## src/rtl/lc3b_types.sv

```systemverilog
// Shared LC-3b execute-stage types: ALU op encoding plus the multiply/divide FSM states.
package lc3b_types;

  typedef enum logic [3:0] {
    alu_add, alu_and, alu_not, alu_pass, alu_sll, alu_srl, alu_sra, alu_mult, alu_div
  } lc3b_aluop;

  typedef enum logic [1:0] {IDLE, BUSY, FIX, DONE} lc3b_muldiv_state;

  localparam int MULDIV_ITER = 16;

endpackage

```

## src/rtl/lc3b_muldiv_unit_step.sv

```systemverilog
// One iteration of unsigned shift-add multiply or restoring divide on operand magnitudes.
module muldiv_step
  import lc3b_types::*;
#(
  parameter int WIDTH = MULDIV_ITER,
  parameter int CW    = $clog2(WIDTH)
) (
  input  logic             op_div_i,
  input  logic [WIDTH-1:0] acc_i,
  input  logic [WIDTH-1:0] rem_i,
  input  logic [WIDTH-1:0] a_i,
  input  logic [WIDTH-1:0] b_i,
  input  logic [CW-1:0]    count_i,
  output logic [WIDTH-1:0] acc_o,
  output logic [WIDTH-1:0] rem_o
);

  localparam logic [CW-1:0] MSB = CW'(WIDTH - 1);

  logic [CW-1:0]    msb_idx;
  logic [WIDTH-1:0] shifted;

  // Divide walks the dividend MSB first, so count 0 pulls in bit WIDTH-1.
  assign msb_idx = MSB - count_i;
  assign shifted = {rem_i[WIDTH-2:0], a_i[msb_idx]};

  always_comb begin
    acc_o = acc_i;
    rem_o = rem_i;
    if (op_div_i) begin
      if (shifted >= b_i) begin
        rem_o = shifted - b_i;
        acc_o = {acc_i[WIDTH-2:0], 1'b1};
      end else begin
        rem_o = shifted;
        acc_o = {acc_i[WIDTH-2:0], 1'b0};
      end
    end else if (b_i[count_i]) begin
      acc_o = acc_i + (a_i << count_i);
    end
  end

endmodule

```

## src/rtl/lc3b_muldiv_unit.sv

```systemverilog
// Iterative signed multiply/divide behind LC-3b execute; stalls EX for 18 cycles, then holds the result until flow.
module lc3b_muldiv_unit
  import lc3b_types::*;
#(
  parameter int WIDTH = MULDIV_ITER
) (
  input  logic             clk,
  input  logic             reset,
  input  logic [WIDTH-1:0] sr1,
  input  logic [WIDTH-1:0] sr2,
  input  lc3b_aluop        aluop,
  input  logic             flow,
  output logic [WIDTH-1:0] solution,
  output logic             stall_X
);

  localparam int            CW   = $clog2(WIDTH);
  localparam logic [CW-1:0] LAST = CW'(WIDTH - 1);

  lc3b_muldiv_state state_q, state_d;
  logic [CW-1:0]    count_q, count_d;
  logic [WIDTH-1:0] a_q, a_d, b_q, b_d, acc_q, acc_d, rem_q, rem_d, sol_q, sol_d;
  logic             sign_q, sign_d, div_q, div_d, dz_q, dz_d;
  logic             is_md;
  logic [WIDTH-1:0] step_acc, step_rem, fixed;

  assign is_md    = (aluop == alu_mult) || (aluop == alu_div);
  assign stall_X  = is_md && (state_q != DONE);
  assign solution = sol_q;
  assign fixed    = sign_q ? -acc_q : acc_q;

  muldiv_step #(.WIDTH(WIDTH), .CW(CW)) u_step (
    .op_div_i (div_q),
    .acc_i    (acc_q),
    .rem_i    (rem_q),
    .a_i      (a_q),
    .b_i      (b_q),
    .count_i  (count_q),
    .acc_o    (step_acc),
    .rem_o    (step_rem)
  );

  always_comb begin
    state_d = state_q;
    count_d = count_q;
    a_d     = a_q;
    b_d     = b_q;
    acc_d   = acc_q;
    rem_d   = rem_q;
    sol_d   = sol_q;
    sign_d  = sign_q;
    div_d   = div_q;
    dz_d    = dz_q;
    unique case (state_q)
      IDLE: if (is_md) begin
        // Two's-complement negate of 0x8000 yields 0x8000, which is the correct unsigned magnitude.
        a_d     = sr1[WIDTH-1] ? -sr1 : sr1;
        b_d     = sr2[WIDTH-1] ? -sr2 : sr2;
        sign_d  = sr1[WIDTH-1] ^ sr2[WIDTH-1];
        div_d   = (aluop == alu_div);
        dz_d    = (sr2 == '0);
        acc_d   = '0;
        rem_d   = '0;
        count_d = '0;
        state_d = BUSY;
      end
      BUSY: begin
        if (!is_md) begin
          state_d = IDLE;
        end else begin
          acc_d   = step_acc;
          rem_d   = step_rem;
          count_d = count_q + 1'b1;
          if (count_q == LAST) state_d = FIX;
        end
      end
      FIX: begin
        state_d = IDLE;
        if (is_md) begin
          sol_d   = dz_q ? '0 : fixed;
          state_d = DONE;
        end
      end
      DONE: if (flow) state_d = IDLE;
      default: state_d = IDLE;
    endcase
  end

  always_ff @(posedge clk or posedge reset) begin
    if (reset) begin
      state_q <= IDLE;
      count_q <= '0;
      a_q     <= '0;
      b_q     <= '0;
      acc_q   <= '0;
      rem_q   <= '0;
      sol_q   <= '0;
      sign_q  <= 1'b0;
      div_q   <= 1'b0;
      dz_q    <= 1'b0;
    end else begin
      state_q <= state_d;
      count_q <= count_d;
      a_q     <= a_d;
      b_q     <= b_d;
      acc_q   <= acc_d;
      rem_q   <= rem_d;
      sol_q   <= sol_d;
      sign_q  <= sign_d;
      div_q   <= div_d;
      dz_q    <= dz_d;
    end
  end

endmodule

```

## config.mk

```make
export PLATFORM = asap7
export DESIGN_NAME = lc3b_muldiv_unit
export DESIGN_NICKNAME = d
export VERILOG_FILES = /design/src/rtl/lc3b_types.sv /design/src/rtl/lc3b_muldiv_unit_step.sv /design/src/rtl/lc3b_muldiv_unit.sv
export SDC_FILE = /design/constraint.sdc
export NUM_CORES = 1
export LEC_CHECK = 0
export BUFFER_PORTS_ARGS = -buffer_cell BUFx3_ASAP7_75t_R
export CORE_MARGIN = 1.2
export CORE_UTILIZATION = 40
export CORNER = WC
export CTS_CLUSTER_SIZE = 20
export DETAILED_ROUTE_END_ITERATION = 10
export PLACE_DENSITY = 0.72
export SYNTH_ARGS = -nofsm -noshare
export SYNTH_HDL_FRONTEND = slang
export SYNTH_SLANG_ARGS = --single-unit
```

## constraint.sdc

```tcl
# times in ps, capacitances in fF
create_clock -name clk -period 950 [get_ports clk]
set_clock_uncertainty 10 [all_clocks]
set_input_delay 142.5 -clock clk [delete_from_list [all_inputs] [get_ports clk]]
set_output_delay 142.5 -clock clk [all_outputs]
set_load 1 [all_outputs]
```

Word-level counts from Yosys, hierarchy flattened --
Index checks and enable logic that the tools add are counted.
Operators by class: shift-type cells 1, eq/ne operators 13, order comparisons 3, bitwise operators 1, multiplexer cells 27, reduce and logical (&&, ||, !) cells 11, add/sub/neg operators 7
Operator list (number):
- 16-bit 2-to-1 mux | 8
- 16-bit negation | 3
- 15-bit 2-to-1 mux | 3
- 16-bit case mux with 2 select lines | 1
- 15-bit case mux with 2 select lines | 1
- 16-bit adder | 1
- 16-bit >= comparator | 1
- 16-bit logical NOT | 1
- 16-bit by 4-bit left shift with 16-bit output | 1
- 15-bit subtractor | 1
- 4-bit by 5-bit < comparator with 1-bit output (second input constant) | 2
- 2-bit 2-to-1 mux | 5
- 2-bit != test (second input constant) | 5
- 1-bit binary-select mux with 4-bit select | 2
- 4-bit equality test (second input constant) | 2
- 4-bit 2-to-1 mux | 2
- 2-bit case mux with 4 select lines | 1
- 4-bit case mux with 2 select lines | 1
- 4-bit AND reduction | 2
- 3-bit AND reduction | 2
- 4-bit by 1-bit adder with 4-bit output (second input constant) | 1
- 2-bit equality test (second input constant) | 2
- 4-bit by 3-bit equality test with 1-bit output (second input constant) | 1
- 2-bit AND reduction | 2
- 10 further kinds | 12
Storage, ports and cells: flip-flop bits (word level) 88, input bits 39, word-level logic and storage cells 73

Logic depth before layout (Yosys ltp) --
Gate-level depths: netlist (run 1).
depth after elaboration 8, depth in mapped cells 20

Hierarchy --
Synthesis (run 1) repeated with hierarchy kept, for this count alone.
Unflattened totals: cells, all modules 1115, area, all modules 132.328 µm²
By module, submodules not included:
- lc3b_muldiv_unit | cells an instance 521, area each 72.404 µm², times used 1
- muldiv_step | cells an instance 594, area each 59.924 µm², times used 1

Worst setup path before layout (run 1) --
OpenSTA, ideal clock, no wires.
path type register -> register, start point register count_q[0], end point register rem_q[12], cell stages (with the launch flop) 21, period minus slack after synthesis 936.0 ps, path slack 14.0 ps, library setup time 39.9 ps, data arrival time 886.0 ps, path through DFFASRHQNx1 -> BUFx6f -> BUFx12f -> BUFx3 -> OA21x2 -> AO21x1 -> OA33x2 -> BUFx3 -> FAx1 -> INVx1 -> MAJx2 -> AO221x1 -> AO31x2 -> AOI21x1 -> OA31x2 -> AO221x1 -> AOI21x1 -> BUFx2 -> NAND2x1 -> XNOR2x2 -> OAI22x1
Between the ends: word-level cells in the longest chain between the ends 8, elaborated cells between the ends (all ways) 9, those cells by class 2 x add/sub; 1 x order compare; 6 x mux
RTL lines:
- start, declared | line lc3b_muldiv_unit.sv:21 | logic [CW-1:0] count_q, count_d;
- start signal, assigned | line lc3b_muldiv_unit.sv:103 | count_q <= count_d;
- 4-bit subtractor (*) | line lc3b_muldiv_unit_step.sv:24 | assign msb_idx = MSB - count_i;
- 1-bit binary-select mux with 4-bit select (*) | line lc3b_muldiv_unit_step.sv:25 | assign shifted = {rem_i[WIDTH-2:0], a_i[msb_idx]};
- 1-bit 2-to-1 mux (implied by the code) (*) | line lc3b_muldiv_unit_step.sv:25
- 15-bit subtractor or 16-bit >= comparator (tied branches) | line lc3b_muldiv_unit_step.sv:32, lc3b_muldiv_unit_step.sv:31
- 15-bit 2-to-1 mux (*) | line lc3b_muldiv_unit_step.sv:31 | if (shifted >= b_i) begin
- 15-bit 2-to-1 mux (*) | line lc3b_muldiv_unit_step.sv:30 | if (op_div_i) begin
- 15-bit 2-to-1 mux (*) | line lc3b_muldiv_unit.sv:68 | if (!is_md) begin
- 15-bit case mux with 2 select lines (*) | line lc3b_muldiv_unit.sv:54 | unique case (state_q)
- end signal, assigned | line lc3b_muldiv_unit.sv:107 | rem_q <= rem_d;
- end, declared | line lc3b_muldiv_unit.sv:22 | logic [WIDTH-1:0] a_q, a_d, b_q, b_d, acc_q, acc_d, rem_q, rem_d, sol_q, sol_d;
Every way passes the cells marked *; elsewhere a longest branch is shown, timed or not. The select of a mux whose other input is x is not followed. A chain may end at the register's enable or synchronous reset.

Final worst setup path (run 1) --
start point register count_q[1], end point register rem_q[12]
The elaborated chain is that of the path after synthesis.

==> reports/metrics.csv, run 1 <==
metric;value;unit
final core utilization;44.98;%
Avg Inst Size Synth;0.1278;sq um
DIE WIDTH;19.42;um
clock sink count;88;
synthesis-to-finish area growth;10.15;%
DP Wirelength;1.757;mm
Setup WS pre-CTS;8.853;ps
unrepaired setup endpoints after global routing;no;
final count of negative-setup-slack endpoints;0;
post-route minimum period;912.7;ps
share of cells above drive strength 1;36.93;%
area leader, netlist;DFFASRHQNx1;
DRC Markers;0;
Initial Util;40.83;%
Die H;19.42;um
H-tree levels;3;
Max Freq;1096;MHz
final cycle utilization of the critical path;96.07;%
status;finished clean;
number of global-route vias before repair;7530;
Vias/cell;7.288;
TritonRoute pass-1 iters;4;
1st-iter DRT viols;224;
CTS Root Cell;BUFx4;
first-pass GRT wire length;3.641;mm
post-route cell area;127.7;sq um
most common cell after layout, fill and taps aside;INVx1;
worst hold path depth;3;
Worst Path Required;1003;ps
Vias;8461;
Synth Cell Area;115.9;sq um
number of nets in the layout;1074;
Fin. Hold Viols;0;
commonest non-fill, non-tap cells in the layout;INVx1, DFFASRHQNx1, TIEHIx1;
Hold-fix buffers, CTS;0;
gr ovfl total;0;
hold slack;61.68;ps
WP data arrival;966;ps
Slew Limit Fails;0;
critical path capture point type;flop;
n_diodes;0;
power density cells;3261;nW/um^2
P_leak;1.387;uW
Warnings, synthesis;1;
Worst-path clk slew;44;ps
Max-slew headroom;19.01;%
CTS Buf Count;9;
FF+latch count, synth;88;
CTS tree;done;
per-cell routed wire length;1.906;um
GPL Wtd Cong;0.5865;
pin count of the biggest net entering global routing;63;
Synth Instances;907;
Max Cap Viol;0;
sequential area share after synthesis;28.78;%
core area;283.8;sq um
Buffers on Ports;55;
reg2reg path depth;17;
instance area at placement;125.6;sq um
worst-path maximum fanout;11;
antenna-violating nets left;0;
CTS Buffer Depth;2;
post-synth top area share;28.78;%
critical path startpoint category;flop;
Cell Rows;62;
top cells by area, synth;DFFASRHQNx1, XNOR2x2, OA21x2;
Distinct cells, synth;39;
Peak VDD IR;1.149;mV
setup ws final;37.32;ps
Die Area;377.2;sq um
Hold/Removal Path Class;input port to flop;
# IOs;56;
worst skew pair latency;99;ps
TNS Setup;0;ps
WS Path Type;flop to flop;
total track usage;7.152;%
worst slew pin tran;259.2;ps
final WL;2.213;mm
==> area by class of cell <==
| cell class | instances | area, sq um |
|---|---|---|
| tap | 124 | 3.616 |
| fill | 1445 | 156.2 |
| timing repair buffer | 83 | 7.100 |
| multi-input combinational | 665 | 73.66 |
| clock inverter | 7 | 0.8748 |
| clock buffer | 9 | 0.9185 |
| sequential | 88 | 33.36 |
| inverter | 97 | 4.287 |
| tie | 88 | 3.849 |
==> path summary, 6_finish.rpt <==
| check | from | to | slack, ps |
|---|---|---|---|
| hold / removal | sr2[14] | b_q[15] | 62 |
| setup / recovery | count_q[1] | rem_q[12] | 37 |
| max in group asynchronous | reset | rem_q[6] | 654 |
| hold reg to reg | solution[5] | solution[5] | 71 |
| setup reg to reg | count_q[1] | rem_q[12] | 37 |
| min in group asynchronous | reset | dz_q | 71 |
==> synthesized netlist by cell type (all sizes together) <==
master      n
DFFASRHQN  88
OA22        1
OR2        24
AND4        6
AO32        7
FA          3
OR5         3
AO221       5
AO31        3
AOI21      21
AO211       1
AND2       31
NAND2      74
AOI211      2
BUF        56
OAI22      29
OA33        1
OR3        54
INV        97
XNOR2      74
AO22        1
MAJ        20
TIEHI       1
OA21       69
OA31        1
AND5        2
AO21       55
OA221       2
OA211      47
NOR2       30
NOR3        1
OAI21      39
XOR2       11
OR4         5
AND3       43
==> kinds of logic after synthesis <==
| family | Yosys count | synth area share [%] |
|---|---|---|
| adders and majority gates | 23 | 2.793 |
| buffers and inverters | 153 | 7.624 |
| AOI/OAI and AO/OA | 284 | 28.04 |
| DFF | 88 | 28.78 |
| other | 1 | 0.03774 |
| xor gates and xnor gates | 85 | 11.79 |
| and+or+nand+nor | 273 | 20.93 |
==> layer usage <==
layer	up-vias	share of wire [%]	global-route usage, %	wire length, um
M1	3277	-	-	-
M2	4766	42	18.15	934
M3	384	48	13.80	1058
M4	34	8.4	1.507	185
M5	0	1.6	1.358	35
M6	0	0	0	0
M7	-	0	0	0
==> where the power goes <==
group	switching [uW]	internal [uW]	total, uW
Sequential	18.5	84.3	103
Combinational	120	142	263
Clock	33.1	16.9	50.0
Total	172	243	416
==> per-stage QoR <==
step                cells  power (uW)
floorplan             994       342.7
global placement     1143       365.6
detailed placement   1143       367.8
CTS                  1159       416.6
global route         1161       434.1
finish               1161       416.4
==> worst max-delay path, cell delays in order, from the launching register on <==
cell         delay (ps)
DFFASRHQNx1         131
BUFx2                64
AND2x2               41
AO32x1               46
OA33x2               73
FAx1                 44
INVx1                26
MAJx2                48
AO221x1              59
AO31x2               41
AOI21x1              26
OA31x2               53
AO221x1              47
AOI21x1              21
BUFx3                43
NAND2x1              24
XNOR2x2              56
OAI22x1              21
==> flip-flops by register name, summed over array words and instances, names as in the netlist <==
name	count
a_q	16
acc_q	16
b_q	16
solution	16
rem_q	15
count_q	4
state_q	2
div_q	1
dz_q	1
sign_q	1
==> timing repair <==
item | CTS | global route
hold endpoints to repair | 0 | 0
resized for setup | 0 | 0
setup endpoints to repair | 0 | 14
setup buffers | 0 | 2
No activity file was read; power rests on OpenSTA's default activity.
==> inputs of run 2 (changes only) <==
--- a/config.mk
+++ b/config.mk
@@ -6,6 +6,7 @@
 export NUM_CORES = 1
 export LEC_CHECK = 0
 export BUFFER_PORTS_ARGS = -buffer_cell BUFx3_ASAP7_75t_R
+export CORE_ASPECT_RATIO = 1.2
 export CORE_MARGIN = 1.2
 export CORE_UTILIZATION = 40
 export CORNER = WC
==> reports/metrics.csv, run 2 (synthesis gave the netlist of run 1 again) <==
metric;value;unit
worst-path maximum fanout;25;
gr ovfl total;0;
CTS Buffer Depth;2;
Cell Rows;68;
Slew Limit Fails;0;
antenna-violating nets left;0;
WP data arrival;963;ps
Vias/cell;7.056;
Vias;8270;
number of global-route vias before repair;7603;
worst skew pair latency;97;ps
instance area at placement;125.8;sq um
Max-slew headroom;18.40;%
Buffers on Ports;55;
Initial Util;40.87;%
clock sink count;88;
pin count of the biggest net entering global routing;48;
worst slew pin tran;261.1;ps
P_leak;1.381;uW
CTS Root Cell;BUFx4;
setup ws final;39.03;ps
total track usage;7.266;%
Fillers;1535;
Die H;21.05;um
overall power;415.0;uW
GPL Wtd Cong;0.5737;
unrepaired setup endpoints after global routing;no;
status;finished clean;
commonest non-fill, non-tap cells in the layout;INVx1, DFFASRHQNx1, TIEHIx1;
critical path startpoint category;flop;
DIE WIDTH;17.94;um
WS Path Type;flop to flop;
core area;283.6;sq um
M4 WL;149;um
final count of negative-setup-slack endpoints;0;
placed insts;1154;
critical path capture point type;flop;
# IOs;56;
synthesis-to-finish area growth;10.15;%
per-cell routed wire length;1.861;um
uppermost layer routed;M5;
multi-input logic area;73.66;sq um
post-route minimum period;911.0;ps
first-pass GRT wire length;3.663;mm
Max Cap Viol;0;
DP Wirelength;1.742;mm
Die Area;377.5;sq um
Storage cell area;33.36;sq um
share of cells above drive strength 1;36.87;%
post-route cell area;127.7;sq um
final WL;2.181;mm
TNS Setup;0;ps
CTS Buf Count;9;
Setup WS pre-CTS;13.28;ps
Worst-path clk slew;41;ps
most common cell after layout, fill and taps aside;INVx1;
Worst Path Required;1002;ps
1st-iter DRT viols;160;
final cycle utilization of the critical path;95.89;%
Routed M2 length;880;um
n_diodes;0;
Max Freq;1098;MHz
power density cells;3251;nW/um^2
TritonRoute pass-1 iters;4;
Fin. Hold Viols;0;
DRC Markers;0;
non-filler cells, final;1172;
CTS tree;done;
Peak VDD IR;1.269;mV
M3 routed WL;1.118;mm
H-tree levels;3;
Hold-fix buffers, CTS;0;
Hold/Removal Path Class;input port to asynchronous set/reset pin;
number of nets in the layout;1073;
-- run 2: what timing repair did --
action / 4_1_cts / 5_1_grt
setup buffers: 0 / 2
setup endpoints to repair: 0 / 14
gates resized for setup: 0 / 0
-- run 2: area by class of cell --
cell class,instances,share of cell area [%]
Multi-Input combinational cell,665,57.70
Sequential cell,88,26.13
Timing Repair Buffer,82,5.448
Inverter,97,3.358
Tap cell,136,3.106
Tie cell,88,3.015
Clock buffer,12,0.9708
Clock inverter,4,0.2741
-- run 2: path summary, 6_finish.rpt --
kind | end | start | slack [ps] | cells after the start
max | rem_q[10] | count_q[0] | 39 | 18
min | b_q[15] | reset | 61 | 2
max reg2reg | rem_q[10] | count_q[0] | 39 | 18
min reg2reg | solution[13] | solution[13] | 71 | 1
max in group asynchronous | a_q[2] | reset | 675 | 3
min in group clk | b_q[15] | sr2[14] | 62 | 3
-- run 2: stage by stage --
step	util (%)	hold slack, ps
6_report	45.02	61.18
3_5_place_dp	44.38	72.60
4_1_cts	44.94	58.39
5_1_grt	45.02	54.06
2_1_floorplan	-	69.04
3_3_place_gp	44.38	72.65
-- run 2: worst max-delay path, cell delays in order (launching register included) --
cell	delay, ps
DFFASRHQNx1	99
BUFx6f	50
NAND2x1	24
OA211x2	59
AO21x1	37
OA33x2	73
FAx1	49
INVx1	28
MAJx2	48
AO221x1	59
AO31x2	41
AOI21x1	26
OA31x2	53
AO221x1	46
AOI21x1	25
BUFx3	44
NAND2x1	23
XNOR2x2	56
OAI22x1	21
-- run 2: report_power, final --
group	switching [uW]	total (uW)	internal, uW
registers	18.4	103	84.4
logic	120	263	142
clock network	30.0	49.4	19.4
-- run 2: metal layers --
layer / vias up / GRT usage [%]
M4: 29 / 1.609
M5: 0 / 1.354
M1: 3276 / -
M7: - / 0
M6: 0 / 0
M2: 4631 / 17.08
M3: 334 / 15.10
==> inputs of run 3 (changes only) <==
--- a/config.mk
+++ b/config.mk
@@ -13,6 +13,7 @@
 export CTS_CLUSTER_SIZE = 20
 export DETAILED_ROUTE_END_ITERATION = 10
 export PLACE_DENSITY = 0.72
+export SLEW_MARGIN = 20
 export SYNTH_ARGS = -nofsm -noshare
 export SYNTH_HDL_FRONTEND = slang
 export SYNTH_SLANG_ARGS = --single-unit
==> constraint.sdc (replaced) <==
# times in ps, capacitances in fF
create_clock -name clk -period 800 [get_ports clk]
set_clock_uncertainty 10 [all_clocks]
set_input_delay 120 -clock clk [delete_from_list [all_inputs] [get_ports clk]]
set_output_delay 120 -clock clk [all_outputs]
set_load 1 [all_outputs]
==> reports/metrics.csv, run 3 (synthesis gave the netlist of run 1 again) <==
metric;value;unit
P_leak;1.474;uW
worst skew pair latency;100;ps
CTS Buffer Depth;2;
FF-to-FF Start;count_q[0];
Die Area;377.5;sq um
DRC Markers;0;
total track usage;7.297;%
commonest non-fill, non-tap cells in the layout;INVx1, DFFASRHQNx1, TIEHIx1;
GPL Wtd Cong;0.5681;
Hold/Removal Path Class;input port to asynchronous set/reset pin;
synthesis-to-finish area growth;14.38;%
status;finished, violations left;
Vias;8648;
core area;283.6;sq um
overall power;513.9;uW
first-pass GRT wire length;3.644;mm
power density cells;3877;nW/um^2
crit path to;rem_q[8];
WP data arrival;933;ps
Die H;21.05;um
Max Freq;1137;MHz
critical path depth;18;
final cycle utilization of the critical path;109.9;%
Peak VDD IR;1.559;mV
clock sink count;88;
cells along the critical path;BUFx6f > NAND2x2 > OA211x2 > AO21x1 > OA33x2 > FAx1 > INVx1 > MAJx2 > AO221x1 > AO31x2 > AOI21x1 > OA31x2 > AO221x1 > AOI21x1 > BUFx6f > AND2x2 > XNOR2x2 > OAI22x1;
CTS tree;done;
pin count of the biggest net entering global routing;49;
per-cell routed wire length;1.875;um
setup ws final;-79.49;ps
WS Path Type;flop to flop;
Worst-path clk slew;45;ps
r2r setup slk;-79;ps
Buffers on Ports;55;
Critical R2R Capture;rem_q[8];
Cell Rows;68;
Worst Path Required;853;ps
TritonRoute pass-1 iters;4;
failing checks;negative setup slack;
Buf/Inv on CP;3;
Slew Limit Fails;0;
worst slew pin tran;214.9;ps
Fin. Hold Viols;0;
unrepaired setup endpoints after global routing;yes;
reg2reg path depth;18;
final WL;2.286;mm
H-tree levels;3;
CP max stage delay;117;ps
DIE WIDTH;17.94;um
Initial Util;40.87;%
critical path capture point type;flop;
1st-iter DRT viols;170;
# IOs;56;
n_diodes;0;
CTS Root Cell;BUFx4;
post-route minimum period;879.5;ps
Hold-fix buffers, CTS;0;
TNS Setup;-1110;ps
CP delay by family, top;compound AO/OA/AOI/OAI gates;
number of global-route vias before repair;7639;
final count of negative-setup-slack endpoints;16;
CP startpoint;count_q[0];
antenna-violating nets left;0;
number of nets in the layout;1120;
most common cell after layout, fill and taps aside;INVx1;
Fillers;1442;
Vias/cell;7.094;
share of cells above drive strength 1;40.17;%
DP Wirelength;1.796;mm
worst-path maximum fanout;9;
Setup WS pre-CTS;-63.04;ps
gr ovfl total;0;
critical path startpoint category;flop;
Max Cap Viol;0;
placed insts;1190;
non-filler cells, final;1219;
Worst path slowest cell;DFFASRHQNx1;
Max-slew headroom;32.84;%
CTS Buf Count;9;
-- run 3: final cells by class --
type                    instances  area [sq um]  share of cell area (%)
clock inverters                 6         1.021                  0.7699
flip-flops and latches         88         33.36                   25.17
multi-input cells             665         73.95                   55.79
well taps                     136         3.966                   2.992
clock buffers                  10         1.123                  0.8469
repair buffers                129         10.99                   8.293
tie cells                      88         3.849                   2.904
inverters                      97         4.301                   3.245
-- run 3: report_power, final --
group,total [uW],switching (uW),internal (uW)
registers,122,21.3,100
logic,329,148,180
clock network,63.4,39.5,23.9
-- run 3: worst register-to-register path: stages (launching register included) --
cell and delay (ps):
DFFASRHQNx1 117, BUFx6f 47, NAND2x2 16, OA211x2 56, AO21x1 38, OA33x2 71
FAx1 46, INVx1 23, MAJx2 43, AO221x1 54, AO31x2 40, AOI21x1 25
OA31x2 51, AO221x1 46, AOI21x1 24, BUFx6f 41, AND2x2 35, XNOR2x2 40
OAI22x1 22
-- run 3: metal layers --
metal  part of all wire [%]  vias up  GRT usage (%)  wire (um)
M4                      7.7       30          1.403        176
M3                       51      389          15.30       1172
M6                        0        0              0          0
M2                       40     4857          17.04        903
M5                      1.5        0          1.516         34
M7                        0        -              0          0
M1                        -     3372              -          -
-- run 3: worst min-delay path by stage --
stage	from	to	slack (ps)
after global routing	reset	b_q[12]	26
final	reset	b_q[12]	30
after floorplan	b_q[15]	b_q[15]	69
after global placement	solution[14]	solution[14]	73
after detailed placement	b_q[15]	b_q[15]	73
after CTS	reset	b_q[12]	31
-- run 3: what timing repair did --
action | 4_1_cts | 5_1_grt
endpoints found under the setup margin | 16 | 18
pin swaps | 1 | 9
cloned | 2 | 0
resized for setup | 7 | 3
setup buffers | 4 | 5
-- run 3: through the flow --
| stage | cell area, sq um | util, % | hold slack, ps |
|---|---|---|---|
| floorplan | 120.3 | - | 69.04 |
| global placement | 129.0 | 45.48 | 72.55 |
| detailed placement | 129.0 | 45.48 | 72.69 |
| CTS | 131.8 | 46.49 | 31.26 |
| global route | 132.6 | 46.75 | 25.88 |
| finish | 132.6 | 46.75 | 30.38 |
